==> config.mk <==
export PLATFORM = asap7
export DESIGN_NAME = mpy_32_multi
export DESIGN_NICKNAME = d
export VERILOG_FILES = /design/src/rtl/mpy_32_multi.sv
export SDC_FILE = /design/constraint.sdc
export NUM_CORES = 1
export LEC_CHECK = 0
export BUFFER_PORTS_ARGS = -buffer_cell BUFx2_ASAP7_75t_R
export CAP_MARGIN = 25
export CORE_UTILIZATION = 37
export CORNER = BC
export CTS_CLUSTER_DIAMETER = 50
export DETAILED_ROUTE_END_ITERATION = 6
export GPL_TIMING_DRIVEN = 0
export PLACE_DENSITY_LB_ADDON = 0.25
export SLEW_MARGIN = 30
export SYNTH_ARGS = -nofsm -noshare
export SYNTH_HDL_FRONTEND = slang
export SYNTH_SLANG_ARGS = --single-unit
==> constraint.sdc <==
# times in ps, capacitances in fF
create_clock -name clock -period 277 [get_ports clock]
set_clock_uncertainty 15 [all_clocks]
set_input_delay 13.85 -clock clock [delete_from_list [all_inputs] [get_ports clock]]
set_output_delay 13.85 -clock clock [all_outputs]
set_load 5 [all_outputs]
==> src/rtl/mpy_32_multi.sv <==
// mpy_32_multi: multi-channel double-precision multiply sequencer
// (Mpy_32 32x32 and Mpy_32_16 32x16) built on shared basic-op units.
//
// Ports:
//   clock           rising-edge clock
//   reset           synchronous, active-high
//   start           job request, sampled only in IDLE
//   mode            0 = Mpy_32, 1 = Mpy_32_16
//   var1, var2      packed operands, channel c at [32c+31:32c]
//   out             packed registered results
//   done            one-cycle pulse when the job completes
//   busy            high in every state except IDLE
//   L_mult_*        operands to / result from the shared L_mult
//   mult_*          operands to / result from the shared mult
//   L_mac_*         operands to / result from the shared L_mac
//   Unit operands are driven to zero in states that do not use them.
//
// Option: define MPY_32_MULTI_OVF_EN to add output ovf, a sticky
// per-job flag of any overflow reported by a unit in use.

module mpy_32_multi #(
  parameter int NUM_CH = 2
) (
  input  logic                 clock,
  input  logic                 reset,
  input  logic                 start,
  input  logic                 mode,
  input  logic [32*NUM_CH-1:0] var1,
  input  logic [32*NUM_CH-1:0] var2,
  output logic [32*NUM_CH-1:0] out,
  output logic                 done,
  output logic                 busy,
  output logic [15:0]          L_mult_outa,
  output logic [15:0]          L_mult_outb,
  input  logic [31:0]          L_mult_in,
  input  logic                 L_mult_overflow,
  output logic [15:0]          mult_outa,
  output logic [15:0]          mult_outb,
  input  logic [15:0]          mult_in,
  input  logic                 mult_overflow,
  output logic [15:0]          L_mac_outa,
  output logic [15:0]          L_mac_outb,
  output logic [31:0]          L_mac_outc,
  input  logic [31:0]          L_mac_in,
  input  logic                 L_mac_overflow
`ifdef MPY_32_MULTI_OVF_EN
  ,
  output logic                 ovf
`endif
);

  localparam int CW =
    (NUM_CH > 1) ? $clog2(NUM_CH) : 1;
  localparam logic [CW-1:0] LAST =
    CW'(NUM_CH - 1);

  localparam logic [2:0] IDLE    = 3'd0;
  localparam logic [2:0] S_LMULT = 3'd1;
  localparam logic [2:0] S_MAC1  = 3'd2;
  localparam logic [2:0] S_MAC2  = 3'd3;
  localparam logic [2:0] S_DONE  = 3'd4;

  logic [2:0]           state;
  logic [2:0]           state_d;
  logic [CW-1:0]        ch;
  logic [31:0]          acc;
  logic [32*NUM_CH-1:0] v1_q;
  logic [32*NUM_CH-1:0] v2_q;
  logic                 mode_q;

  logic [31:0] op1;
  logic [31:0] op2;
  logic [15:0] hi1;
  logic [15:0] lo1;
  logic [15:0] hi2;
  logic [15:0] lo2;

  logic st_idle;
  logic st_lmult;
  logic st_mac1;
  logic st_mac2;
  logic st_mac;
  logic accept;
  logic last_step;
  logic ch_last;

  // Operand pair of the channel being worked on.
  always_comb begin
    op1 = '0;
    op2 = '0;
    for (int c = 0; c < NUM_CH; c++) begin
      if (ch == CW'(c)) begin
        op1 = v1_q[32*c +: 32];
        op2 = v2_q[32*c +: 32];
      end
    end
  end

  assign hi1 = op1[31:16];
  assign lo1 = op1[15:0];
  assign hi2 = op2[31:16];
  // In Mpy_32_16 the low half of var2 is n.
  assign lo2 = op2[15:0];

  assign st_idle  = (state == IDLE);
  assign st_lmult = (state == S_LMULT);
  assign st_mac1  = (state == S_MAC1);
  assign st_mac2  = (state == S_MAC2);
  assign st_mac   = st_mac1 | st_mac2;
  assign accept   = st_idle & start;
  assign ch_last  = (ch == LAST);

  // Mpy_32_16 finishes a channel after the
  // first L_mac; Mpy_32 needs a second one.
  assign last_step =
    st_mac2 | (st_mac1 & mode_q);

  assign done = (state == S_DONE);
  assign busy = ~st_idle;

  // L_mult: hi1 x hi2, or hi1 x n in 32x16.
  always_comb begin
    L_mult_outa = '0;
    L_mult_outb = '0;
    if (st_lmult) begin
      L_mult_outa = hi1;
      L_mult_outb = mode_q ? lo2 : hi2;
    end
  end

  // mult: cross terms of the DPF product.
  always_comb begin
    mult_outa = '0;
    mult_outb = '0;
    unique case (1'b1)
      st_mac1: begin
        mult_outa = mode_q ? lo1 : hi1;
        mult_outb = lo2;
      end
      st_mac2: begin
        mult_outa = lo1;
        mult_outb = hi2;
      end
      default: ;
    endcase
  end

  // L_mac folds the mult result into acc.
  // Kept apart from the mult block so the
  // mult_in return path is not a false loop.
  assign L_mac_outa = st_mac ? mult_in : '0;
  assign L_mac_outb = st_mac ? 16'd1 : '0;
  assign L_mac_outc = st_mac ? acc : '0;

  always_comb begin
    state_d = state;
    unique case (1'b1)
      st_idle: begin
        if (start) state_d = S_LMULT;
      end
      st_lmult:
        state_d = S_MAC1;
      last_step:
        state_d = ch_last ? S_DONE : S_LMULT;
      st_mac1 & ~mode_q:
        state_d = S_MAC2;
      done:
        state_d = IDLE;
      default:
        state_d = IDLE;
    endcase
  end

  always_ff @(posedge clock) begin
    if (reset) begin
      state  <= IDLE;
      ch     <= '0;
      acc    <= '0;
      out    <= '0;
      v1_q   <= '0;
      v2_q   <= '0;
      mode_q <= 1'b0;
    end else begin
      state <= state_d;
      if (accept) begin
        v1_q   <= var1;
        v2_q   <= var2;
        mode_q <= mode;
        ch     <= '0;
      end
      if (st_lmult) acc <= L_mult_in;
      if (st_mac)   acc <= L_mac_in;
      if (last_step) begin
        for (int c = 0; c < NUM_CH; c++) begin
          if (ch == CW'(c)) begin
            out[32*c +: 32] <= L_mac_in;
          end
        end
        if (!ch_last) ch <= ch + CW'(1);
      end
    end
  end

`ifdef MPY_32_MULTI_OVF_EN
  logic ovf_hit;

  // Only flags from units actually in use
  // this cycle count.
  assign ovf_hit =
    (st_lmult & L_mult_overflow) |
    (st_mac & (mult_overflow | L_mac_overflow));

  always_ff @(posedge clock) begin
    if (reset) begin
      ovf <= 1'b0;
    end else if (accept) begin
      ovf <= 1'b0;
    end else if (ovf_hit) begin
      ovf <= 1'b1;
    end
  end
`else
  logic unused_ovf;
  assign unused_ovf = ^{L_mult_overflow,
                        mult_overflow,
                        L_mac_overflow};
`endif

endmodule

After elaboration in Yosys (flattened, before gate mapping)

Cells that the tools add are included.

Register bits: 229
Output and inout bits: 194
Logic and storage cells: 45

Add/sub/neg operators: 1
Equal/unequal tests: 5
Muxes and demuxes: 19
Bitwise logic cells: 8
Reductions and logical operators: 4

Operators by type and width:

| operator                                             | count |
|---|---|
| 2-to-1 mux 32 bit                                    | 5 |
| 2-to-1 mux 16 bit                                    | 5 |
| case mux 16 bit (2 select lines)                     | 2 |
| case mux 3 bit (4 select lines)                      | 1 |
| equality test 3 x 2 -> 1 bit (second input constant) | 2 |
| 2-to-1 mux 3 bit                                     | 2 |
| 2-to-1 mux 1 bit                                     | 4 |
| AND reduction 2 bit                                  | 2 |
| AND 1 bit                                            | 3 |
| equality test 3 x 1 -> 1 bit (second input constant) | 1 |
| equality test 3 bit (second input constant)          | 1 |
| logical NOT 3 bit                                    | 1 |
| inverter 1 bit                                       | 3 |
| inequality test 2 bit (second input constant)        | 1 |
| bitwise OR 1 bit                                     | 2 |
| nonzero test 2 bit                                   | 1 |
| adder 1 bit (second input constant)                  | 1 |

Logic depth before layout (Yosys ltp)

Gate-level depths: netlist of run 1.

Depth in word-level cells: 5
Depth in mapped cells: 7
Depth with buffers taken out: 5

Worst setup path before layout of run 1

No wires, ideal clock.

Path type: reg2out
Start: register state[1]
End: output port L_mult_outa[10]
Arrival time: 178.0 ps
Data required time: 248.2 ps
Slack: 70.1 ps
Stages on the path, launching flop included: 7
Buffers on the path: 3
Cell sequence: DFFHQNx1 -> INVx1 -> BUFx2 -> OR3x1 -> BUFx2 -> BUFx2 -> NOR2x1

Longest elaborated chain between the ends: 2

Ends and longest elaborated chain:

| element                      | RTL line | text |
|---|---|---|
| from (decl)                  | 63       | `logic [2:0] state;` |
| from (signal assigned)       | 184      | `state <= state_d;` |
| equality test 3 x 1 -> 1 bit | 106      | `assign st_lmult = (state == S_LMULT);` |
| 2-to-1 mux 16 bit            | 125      | `if (st_lmult) begin` |
| to (decl)                    | 33       | `output logic [15:0] L_mult_outa,` |

Every way passes these cells.

Worst setup path after layout of run 1

Start: register mode_q
End: output port mult_outa[11]

Longest elaborated chain between the ends: 2

Ends and longest elaborated chain:

| element                          | RTL line | text |
|---|---|---|
| from (decl)                      | 69       | `logic mode_q;` |
| from (signal assigned)           | 188      | `mode_q <= mode;` |
| 2-to-1 mux 16 bit                | 137      | `mult_outa = mode_q ? lo1 : hi1;` |
| case mux 16 bit (2 select lines) | 135      | `unique case (1'b1)` |
| to (decl)                        | 37       | `output logic [15:0] mult_outa,` |

Every way passes these cells.

==> results.ini, run 1 <==
[setup_path]
cp-start-kind = flip-flop
critPathRequiredTime_ps = 248
endpoint_kind = primary output
crit_fanout = 5
rr_worst_depth = 9
arrival_ps = 257
path_class = reg -> out
r2r-start = state[1]
reg2reg_slack_ps = 29
reg2reg_to = acc[1]

[placement]
pre_cts_ws_ps = 36.1
hpwlAfterDp_mm = 3.88
io_buffers = 389
gp_congestion = 0.580

[sta]
setup_viol = 32
finalHoldViolCount = 124
worstMarginPinSlew_ps = 55.1
worst_slack_ps = -8.37
relSlewSlack = 0.828
max_freq_mhz = 3500
slew_violations = 0
period_minus_slack_ps = 285
tns_ps = -186
hold_ws_ps = -22.5
rsz0062_at_grt = yes
layout_worst_path_cycle_share = 1.03

[route]
drc_errors = 0
vias_per_cell = 6.56
antenna_left = 0
routed-via-count = 17200
dr.pass1.iters = 4
wl_mm = 5.90
wl_per_cell_um = 2.25
drtIter0Drc = 320

[floorplan]
die_w_um = 22.7
coreArea_sq_um = 424
dieArea_sq_um = 517
die_h_um = 22.7
start_util = 0.375
ios = 409
rows = 76

[layout]
diodes = 0
layout-drive-gt1-share = 0.724
areaGrowthSynthToFinish_pct = 65.4
fin_nets = 2669

[global_routing]
overflow = 0
grt_max_degree = 14
grt_pass1_vias = 14300
grt_pass1_wl_mm = 7.72
gr-usage-all-layers = 0.119

[clocking]
clock_path_buffers = 3
clock-sinks = 229
cts_tree = done
clkTransAtPathRegs_ps = 15
cts_buffers = 28
insertion_delay_ps = 75
cts-htree-levels = 1
cts_root_buf = BUFx4

[logic_synthesis]
ys_seq_elements = 229
syn_inst = 1194
yosysSeqAreaShare = 0.419
synth.distinct_cells = 26
ys_warn_count = 1
avgSynthCellArea_sq_um = 0.133
synth_area_sq_um = 159
synthFlopType = DFFHQNx1
synthArstFlopShare = 0

[min_path]
min_path_cells = 5
hp-class = in -> reg
hp-start = var2[19]
min_to = v2_q[19]

[run]
maxCapViolations = 0

[power_and_ir_drop]
p_leak_nw = 175
design_power_total_mw = 3.84
peakVddDrop_mv = 5.88
p_per_area_nw_per_um2 = 14600

[run_status]
violations = hold timing, setup timing
status = finished, violations left

-- registers in the layout, summed over array words and instances, names as in the netlist --
| name | cells |
|---|---|
| mode_q | 1 |
| v2_q | 64 |
| state | 3 |
| ch | 1 |
| v1_q | 64 |
| acc | 32 |
| out | 64 |
-- cells in the final DEF, fill, tap and decap left out, drive strengths merged --
cell and n:
AOI221 32, OR3 2, AND2 36, AO21 33, OAI22 32, AND3 22
OAI21 16, OR4 2, OA21 147, INV 105, DFFHQN 229, TIELO 15
BUF 1391, OA211 145, NOR2 49, NAND2 150, AO32 16, OA22 16
OR2 33
-- power by group --
group	switching, mW	leakage, nW	internal (mW)
registers	0.0941	37.2	1.45
clock network	0.462	5.10	0.545
logic	0.587	133	0.704
-- worst max-delay path, stage by stage, from the launching register on --
cell and delay, ps:
DFFHQNx1 38, BUFx6f 17, AND2x4 15, OR4x1 29, BUFx6f 18, BUFx12f 14
OA22x2 21, OAI21x1 6, BUFx3 18
-- metrics by stage --
| step | cell area (sq um) | std cells | hold WS, ps | utilization |
|---|---|---|---|---|
| final | 263 | 2623 | -22.5 | 0.620 |
| after CTS | 229 | 2178 | -58.0 | 0.540 |
| after global routing | 263 | 2623 | -27.1 | 0.620 |
| after global placement | 193 | 1749 | 17.8 | 0.454 |
| after detailed placement | 193 | 1749 | 17.3 | 0.454 |
| after floorplan | 160 | 1208 | 7.00 | - |
-- layer usage --
metal | track usage | wire length (um) | vias up | share of wire
M1 | - | - | 6622 | -
M2 | 0.272 | 2070 | 9072 | 0.35
M3 | 0.238 | 2890 | 1253 | 0.49
M4 | 0.0402 | 679 | 272 | 0.12
M5 | 0.0292 | 265 | 0 | 0.045
M6 | 0 | 0 | 0 | 0
M7 | 0 | 0 | - | 0
-- worst max path at each step --
stage / startpoint / to / slack, ps / depth (start not counted)
after floorplan: state[1] / L_mult_outa[10] / 70 / 6
after global placement: state[1] / mult_outa[10] / 38 / 6
after detailed placement: state[1] / mult_outa[10] / 36 / 6
after CTS: mode_q / mult_outa[11] / -11 / 8
after global routing: mode_q / mult_outa[11] / -20 / 8
final: mode_q / mult_outa[11] / -8 / 8
-- cells by family after synthesis --
family,synth area share
simple gates,0.163
buf+inv,0.0904
flops,0.419
other cells,0.000275
compound gates,0.327
-- Yosys cell counts, types with 2 or more instances --
cell type / count / area share
AO32x1: 16 / 0.012
AND3x1: 21 / 0.012
OA22x2: 16 / 0.015
INVx1: 104 / 0.029
OA211x2: 145 / 0.11
OA21x2: 147 / 0.094
DFFHQNx1: 229 / 0.42
OR4x1: 2 / 0.0013
OAI21x1: 16 / 0.012
NAND2x1: 149 / 0.082
AND2x2: 36 / 0.020
BUFx6f: 2 / 0.0018
BUFx2: 108 / 0.049
OAI22x1: 32 / 0.029
BUFx3: 16 / 0.0088
OR3x1: 2 / 0.0011
AOI221x1: 32 / 0.041
NOR2x1: 49 / 0.027
OR2x2: 33 / 0.018
AO21x1: 33 / 0.018
-- cell type report --
type / count / area (sq um)
multi-input combinational: 731 / 78.8
tap: 152 / 4.43
buffer: 127 / 11.4
timing repair buffer: 1217 / 90.3
clock buffer: 47 / 6.30
fill: 2090 / 161
sequential: 229 / 66.8
tie: 15 / 0.656
inverter: 105 / 4.65
-- timing repair --
action,in CTS,in global routing
gates cloned,2,2
setup buffers,16,7
setup endpoints to repair,64,94
gates resized for setup,78,55
hold buffers,364,438
pin swaps,3,8
endpoints found under the hold margin,229,229
Power figures use the tool's default switching activity.
==> run 2: changes to the inputs <==
--- a/config.mk
+++ b/config.mk
@@ -12,7 +12,7 @@
 export CTS_CLUSTER_DIAMETER = 50
 export DETAILED_ROUTE_END_ITERATION = 6
 export GPL_TIMING_DRIVEN = 0
-export PLACE_DENSITY_LB_ADDON = 0.25
+export PLACE_DENSITY = 0.74
 export SLEW_MARGIN = 30
 export SYNTH_ARGS = -nofsm -noshare
 export SYNTH_HDL_FRONTEND = slang
==> run 2 against run 1 <==
Net effect: the run still ends with hold timing, setup timing unresolved; global-route usage is 0.30 points higher; critical endpoint is now L_mult_outb[9]; worst setup slack lost 0.87 ps; fmax down 0.30%; largest power group unchanged; die area unchanged; largest cell class unchanged; flip-flop and latch count unchanged; critical path type unchanged.
==> results.ini, run 2 (synthesis gave the netlist of run 1 again) <==
[run_status]
status = finished, violations left
violations = hold timing, setup timing

[sta]
worst_slack_ps = -9.24
layout_worst_path_cycle_share = 1.03
worstMarginPinSlew_ps = 55.5
max_freq_mhz = 3490
slew_violations = 0
period_minus_slack_ps = 286
hold_ws_ps = -25.9
setup_viol = 31
relSlewSlack = 0.826
rsz0062_at_grt = yes
finalHoldViolCount = 113

[min_path]
min_to = acc[13]
hp-class = in -> reg
min_path_cells = 5
hp-start = L_mult_in[13]

[setup_path]
slowest_stage = DFFHQNx1
path_buf_inv = 3
critPathRequiredTime_ps = 248
path_class = reg -> out
cp-start-kind = flip-flop
arrival_ps = 257
reg2reg_to = v1_q[30]
rr_worst_depth = 9
cp_top_family = buffers and inverters
crit_path_frequent_cell = BUFx6f
reg2reg_slack_ps = 37
endpoint_kind = primary output
crit_fanout = 10
r2r-start = state[0]
crit_chain = BUFx6f, BUFx6f, NAND2x1, OA211x2, AO21x1, AND2x2, BUFx2
slowest_delay_ps = 46

[layout]
top_regs = out (64), v1_q (64), v2_q (64)
areaGrowthSynthToFinish_pct = 65.2
stdcell_count = 2618
final_common_cell = BUFx2
final_cell_mix = BUFx2, DFFHQNx1, NAND2x1, OA21x2, OA211x2
layout-drive-gt1-share = 0.719
diodes = 0
fin_nets = 2663

[route]
antenna_left = 0
vias_per_cell = 6.81
wl_per_cell_um = 2.41
drc_errors = 0
dr.pass1.iters = 4
wl_mm = 6.30
routed-via-count = 17800
drtIter0Drc = 297

[clocking]
cts_tree = done
clkTransAtPathRegs_ps = 12
cts-htree-levels = 1
cts_root_buf = BUFx4
cts_buffers = 28
clock_path_buffers = 3
clock-sinks = 229
insertion_delay_ps = 77

[global_routing]
grt_pass1_vias = 14800
grt_max_degree = 14
gr-usage-all-layers = 0.122
overflow = 0
grt_pass1_wl_mm = 7.94

[placement]
io_buffers = 389
dp.cells = 1749
gp_congestion = 0.559
hpwlAfterDp_mm = 3.94

[floorplan]
ios = 409
rows = 76
start_util = 0.375
dieArea_sq_um = 517
die_h_um = 22.7
coreArea_sq_um = 424
die_w_um = 22.7

[power_and_ir_drop]
peakVddDrop_mv = 7.27
p_leak_nw = 175
p_per_area_nw_per_um2 = 14900

[run]
maxCapViolations = 0

run 2: cell count changes in the layout (fill, tap and decap cells not counted), moves of 3 or more:
cell / delta
BUFx4f: +7
NOR2x1: +4
BUFx6f: +3
BUFx3: -11
BUFx2: -6
NOR2x2: -4
run 2: repair_timing:
action,CTS,global route
hold buffers,362,437
resized for setup,93,38
hold endpoints to repair,229,229
setup buffers,9,10
gates cloned,2,1
pin swaps,3,2
setup endpoints to repair,64,58
run 2: final cells by class:
cell class	instances	area, sq um
timing repair buffer	1210	89.8
multi-input combinational	731	78.4
fill	1807	161
inverter	105	4.67
buffer	128	11.4
sequential	229	66.8
tap	152	4.43
clock buffer	47	6.79
tie	15	0.656
clock inverter	1	0.0729
run 2: worst max path at each step:
stage,startpoint,to,depth (start not counted)
2_1_floorplan,state[1],L_mult_outa[10],6
3_3_place_gp,state[1],mult_outa[12],6
3_5_place_dp,state[1],mult_outa[9],6
4_1_cts,mode_q,mult_outa[11],8
5_1_grt,ch,mult_outa[5],7
6_report,ch,L_mult_outb[9],7
run 2: power by group:
group	leakage (nW)	total, mW	internal [mW]	switching [mW]
Combinational	132	1.30	0.698	0.598
Sequential	37.1	1.54	1.45	0.0958
Clock	5.69	1.08	0.602	0.476
Total	175	3.92	2.75	1.17
run 2: tightest hold or removal path: cells and delay by family:
kind            cells  cell delay (ps)
buf+inv             3               42
compound gates      2               19
run 2: per-layer routing:
metal | up-vias | GRT usage | routed length (um)
M5 | 4 | 0.0299 | 251
M1 | 6611 | - | -
M6 | 0 | 0 | 2
M7 | - | 0 | 0
M3 | 1655 | 0.254 | 3150
M4 | 295 | 0.0362 | 828
M2 | 9263 | 0.272 | 2060
run 2: stage by stage:
| step | power [mW] | utilization | TNS, ps | setup slack, ps | instance area (sq um) |
|---|---|---|---|---|---|
| after CTS | 3.70 | 0.541 | -222 | -10.6 | 229 |
| after detailed placement | 2.47 | 0.454 | 0 | 35.3 | 193 |
| after global placement | 2.46 | 0.454 | 0 | 38.2 | 193 |
| after global routing | 4.01 | 0.620 | -621 | -19.8 | 263 |
| after floorplan | 2.25 | - | 0 | 70.1 | 160 |
| final | 3.92 | 0.620 | -154 | -9.24 | 263 |
==> run 3: changes to the inputs <==
==> constraint.sdc (replaced) <==
# times in ps, capacitances in fF
create_clock -name clock -period 340 [get_ports clock]
set_clock_uncertainty 15 [all_clocks]
set_input_delay 17 -clock clock [delete_from_list [all_inputs] [get_ports clock]]
set_output_delay 17 -clock clock [all_outputs]
set_load 5 [all_outputs]
==> run 3 against run 2 <==
Net effect: the flow finishes with violations (hold timing); combinational power is 22% lower; core utilization is 1.3 points lower; register-to-register slack better by 65 ps; via count is 1.7% lower; die area stayed put; flip-flop and latch count stayed put; cell count is 0.95% lower; clock power is 19% lower; critical path depth is 1 lower; first-iteration DRC count is 8.4% higher; total power is 19% lower; largest power group unchanged; highest routed layer unchanged.
==> results.ini, run 3 (synthesis gave the netlist of run 1 again) <==
[route]
drtIter0Drc = 322
wl_mm = 6.26
routed-via-count = 17500
dr.pass1.iters = 4
drc_errors = 0
wl_per_cell_um = 2.41
antenna_left = 0
vias_per_cell = 6.76

[power_and_ir_drop]
peakVddDrop_mv = 5.79
p_per_area_nw_per_um2 = 12300
p_leak_nw = 165

[layout]
final_common_cell = BUFx2
layout-drive-gt1-share = 0.713
areaGrowthSynthToFinish_pct = 61.7
stdcell_count = 2593
fill_cells = 1781
fin_nets = 2638
top_regs = out (64), v1_q (64), v2_q (64)
diodes = 0
final_cell_mix = BUFx2, DFFHQNx1, NAND2x1

[min_path]
min_to = acc[13]
hp-start = L_mult_in[13]
hp-class = in -> reg
min_path_cells = 5

[setup_path]
path_class = reg -> out
cp-start-kind = flip-flop
endpoint_kind = primary output
rr_worst_depth = 7
crit_fanout = 10
critPathRequiredTime_ps = 308
r2r-start = state[1]
arrival_ps = 291
reg2reg_slack_ps = 103
reg2reg_to = acc[14]

[sta]
setup_viol = 0
finalHoldViolCount = 102
max_freq_mhz = 3100
tns_ps = 0
relSlewSlack = 0.828
rsz0062_at_grt = no
worst_slack_ps = 17.0
period_minus_slack_ps = 323
worstMarginPinSlew_ps = 54.9
slew_violations = 0
layout_worst_path_cycle_share = 0.950
hold_ws_ps = -21.1

[global_routing]
grt_pass1_wl_mm = 7.92
grt_max_degree = 14
overflow = 0
grt_pass1_vias = 14700
gr-usage-all-layers = 0.121

[clocking]
clock-sinks = 229
cts-htree-levels = 1
cts_root_buf = BUFx4
clkTransAtPathRegs_ps = 12
cts_tree = done
clock_path_buffers = 3
insertion_delay_ps = 76
cts_buffers = 28
ctsResizeCount = 0

[floorplan]
dieArea_sq_um = 517
ios = 409
start_util = 0.375
die_h_um = 22.7
coreArea_sq_um = 424
die_w_um = 22.7
rows = 76

[placement]
io_buffers = 389
gp_congestion = 0.559
dp.cells = 1749
hpwlAfterDp_mm = 3.94
pre_cts_ws_ps = 95.1

[run_status]
status = finished, violations left
violations = hold timing

[run]
maxCapViolations = 0

## run 3: changes by cell type in the layout (fill, tap and decap cells not counted), sizes merged
cell,change
BUF,-25
## run 3: through the flow
stage                      util  area [sq um]  power (mW)
after floorplan               -           160        1.83
after global placement    0.454           193        2.01
after detailed placement  0.454           193        2.01
after CTS                 0.532           226        2.99
after global routing      0.607           257        3.23
final                     0.607           257        3.16
## run 3: repair_timing
item                                   4_1_cts  5_1_grt
hold buffers                               362      434
endpoints found under the hold margin      229      229
setup buffers                                0        0
## run 3: per-layer routing
| metal | part of all wire | vias to the layer above | wire [um] | global-route usage |
|---|---|---|---|---|
| M3 | 0.50 | 1516 | 3130 | 0.252 |
| M7 | 0 | - | 0 | 0 |
| M2 | 0.32 | 9147 | 2030 | 0.268 |
| M6 | 0.00064 | 0 | 4 | 0 |
| M1 | - | 6561 | - | - |
| M4 | 0.13 | 290 | 822 | 0.0391 |
| M5 | 0.043 | 4 | 270 | 0.0311 |
## run 3: area by class of cell
| cell class | instances | area [sq um] | share of cell area |
|---|---|---|---|
| sequential | 229 | 66.8 | 0.259 |
| buffer | 128 | 9.78 | 0.0380 |
| timing repair buffer | 1185 | 86.4 | 0.335 |
| clock buffer | 47 | 6.79 | 0.0264 |
| multi-input combinational | 731 | 78.0 | 0.303 |
| inverter | 105 | 4.61 | 0.0179 |
| tie | 15 | 0.656 | 0.00255 |
| clock inverter | 1 | 0.0729 | 0.000283 |
| tap | 152 | 4.43 | 0.0172 |
## run 3: how the worst max path moves through the flow
stage                      end  slack [ps]  startpoint
6_report         mult_outa[12]          17    state[1]
3_3_place_gp     mult_outa[12]          98    state[1]
5_1_grt          mult_outa[10]           4    state[1]
4_1_cts           mult_outa[9]          14    state[1]
2_1_floorplan  L_mult_outa[10]         130    state[1]
3_5_place_dp      mult_outa[9]          95    state[1]
## run 3: critical path, cell delays in order (launching register included)
cell and delay, ps:
DFFHQNx1 47, BUFx2 31, OR4x1 41, BUFx3 27, BUFx3 28, OAI21x1 12
BUFx2 21
## run 3: report_power, final
part | leakage (nW) | total [mW] | switching (mW) | internal [mW]
sequential | 37.1 | 1.26 | 0.0779 | 1.18
combinational | 122 | 1.02 | 0.480 | 0.542
clock | 5.69 | 0.878 | 0.387 | 0.491
total | 165 | 3.16 | 0.945 | 2.21
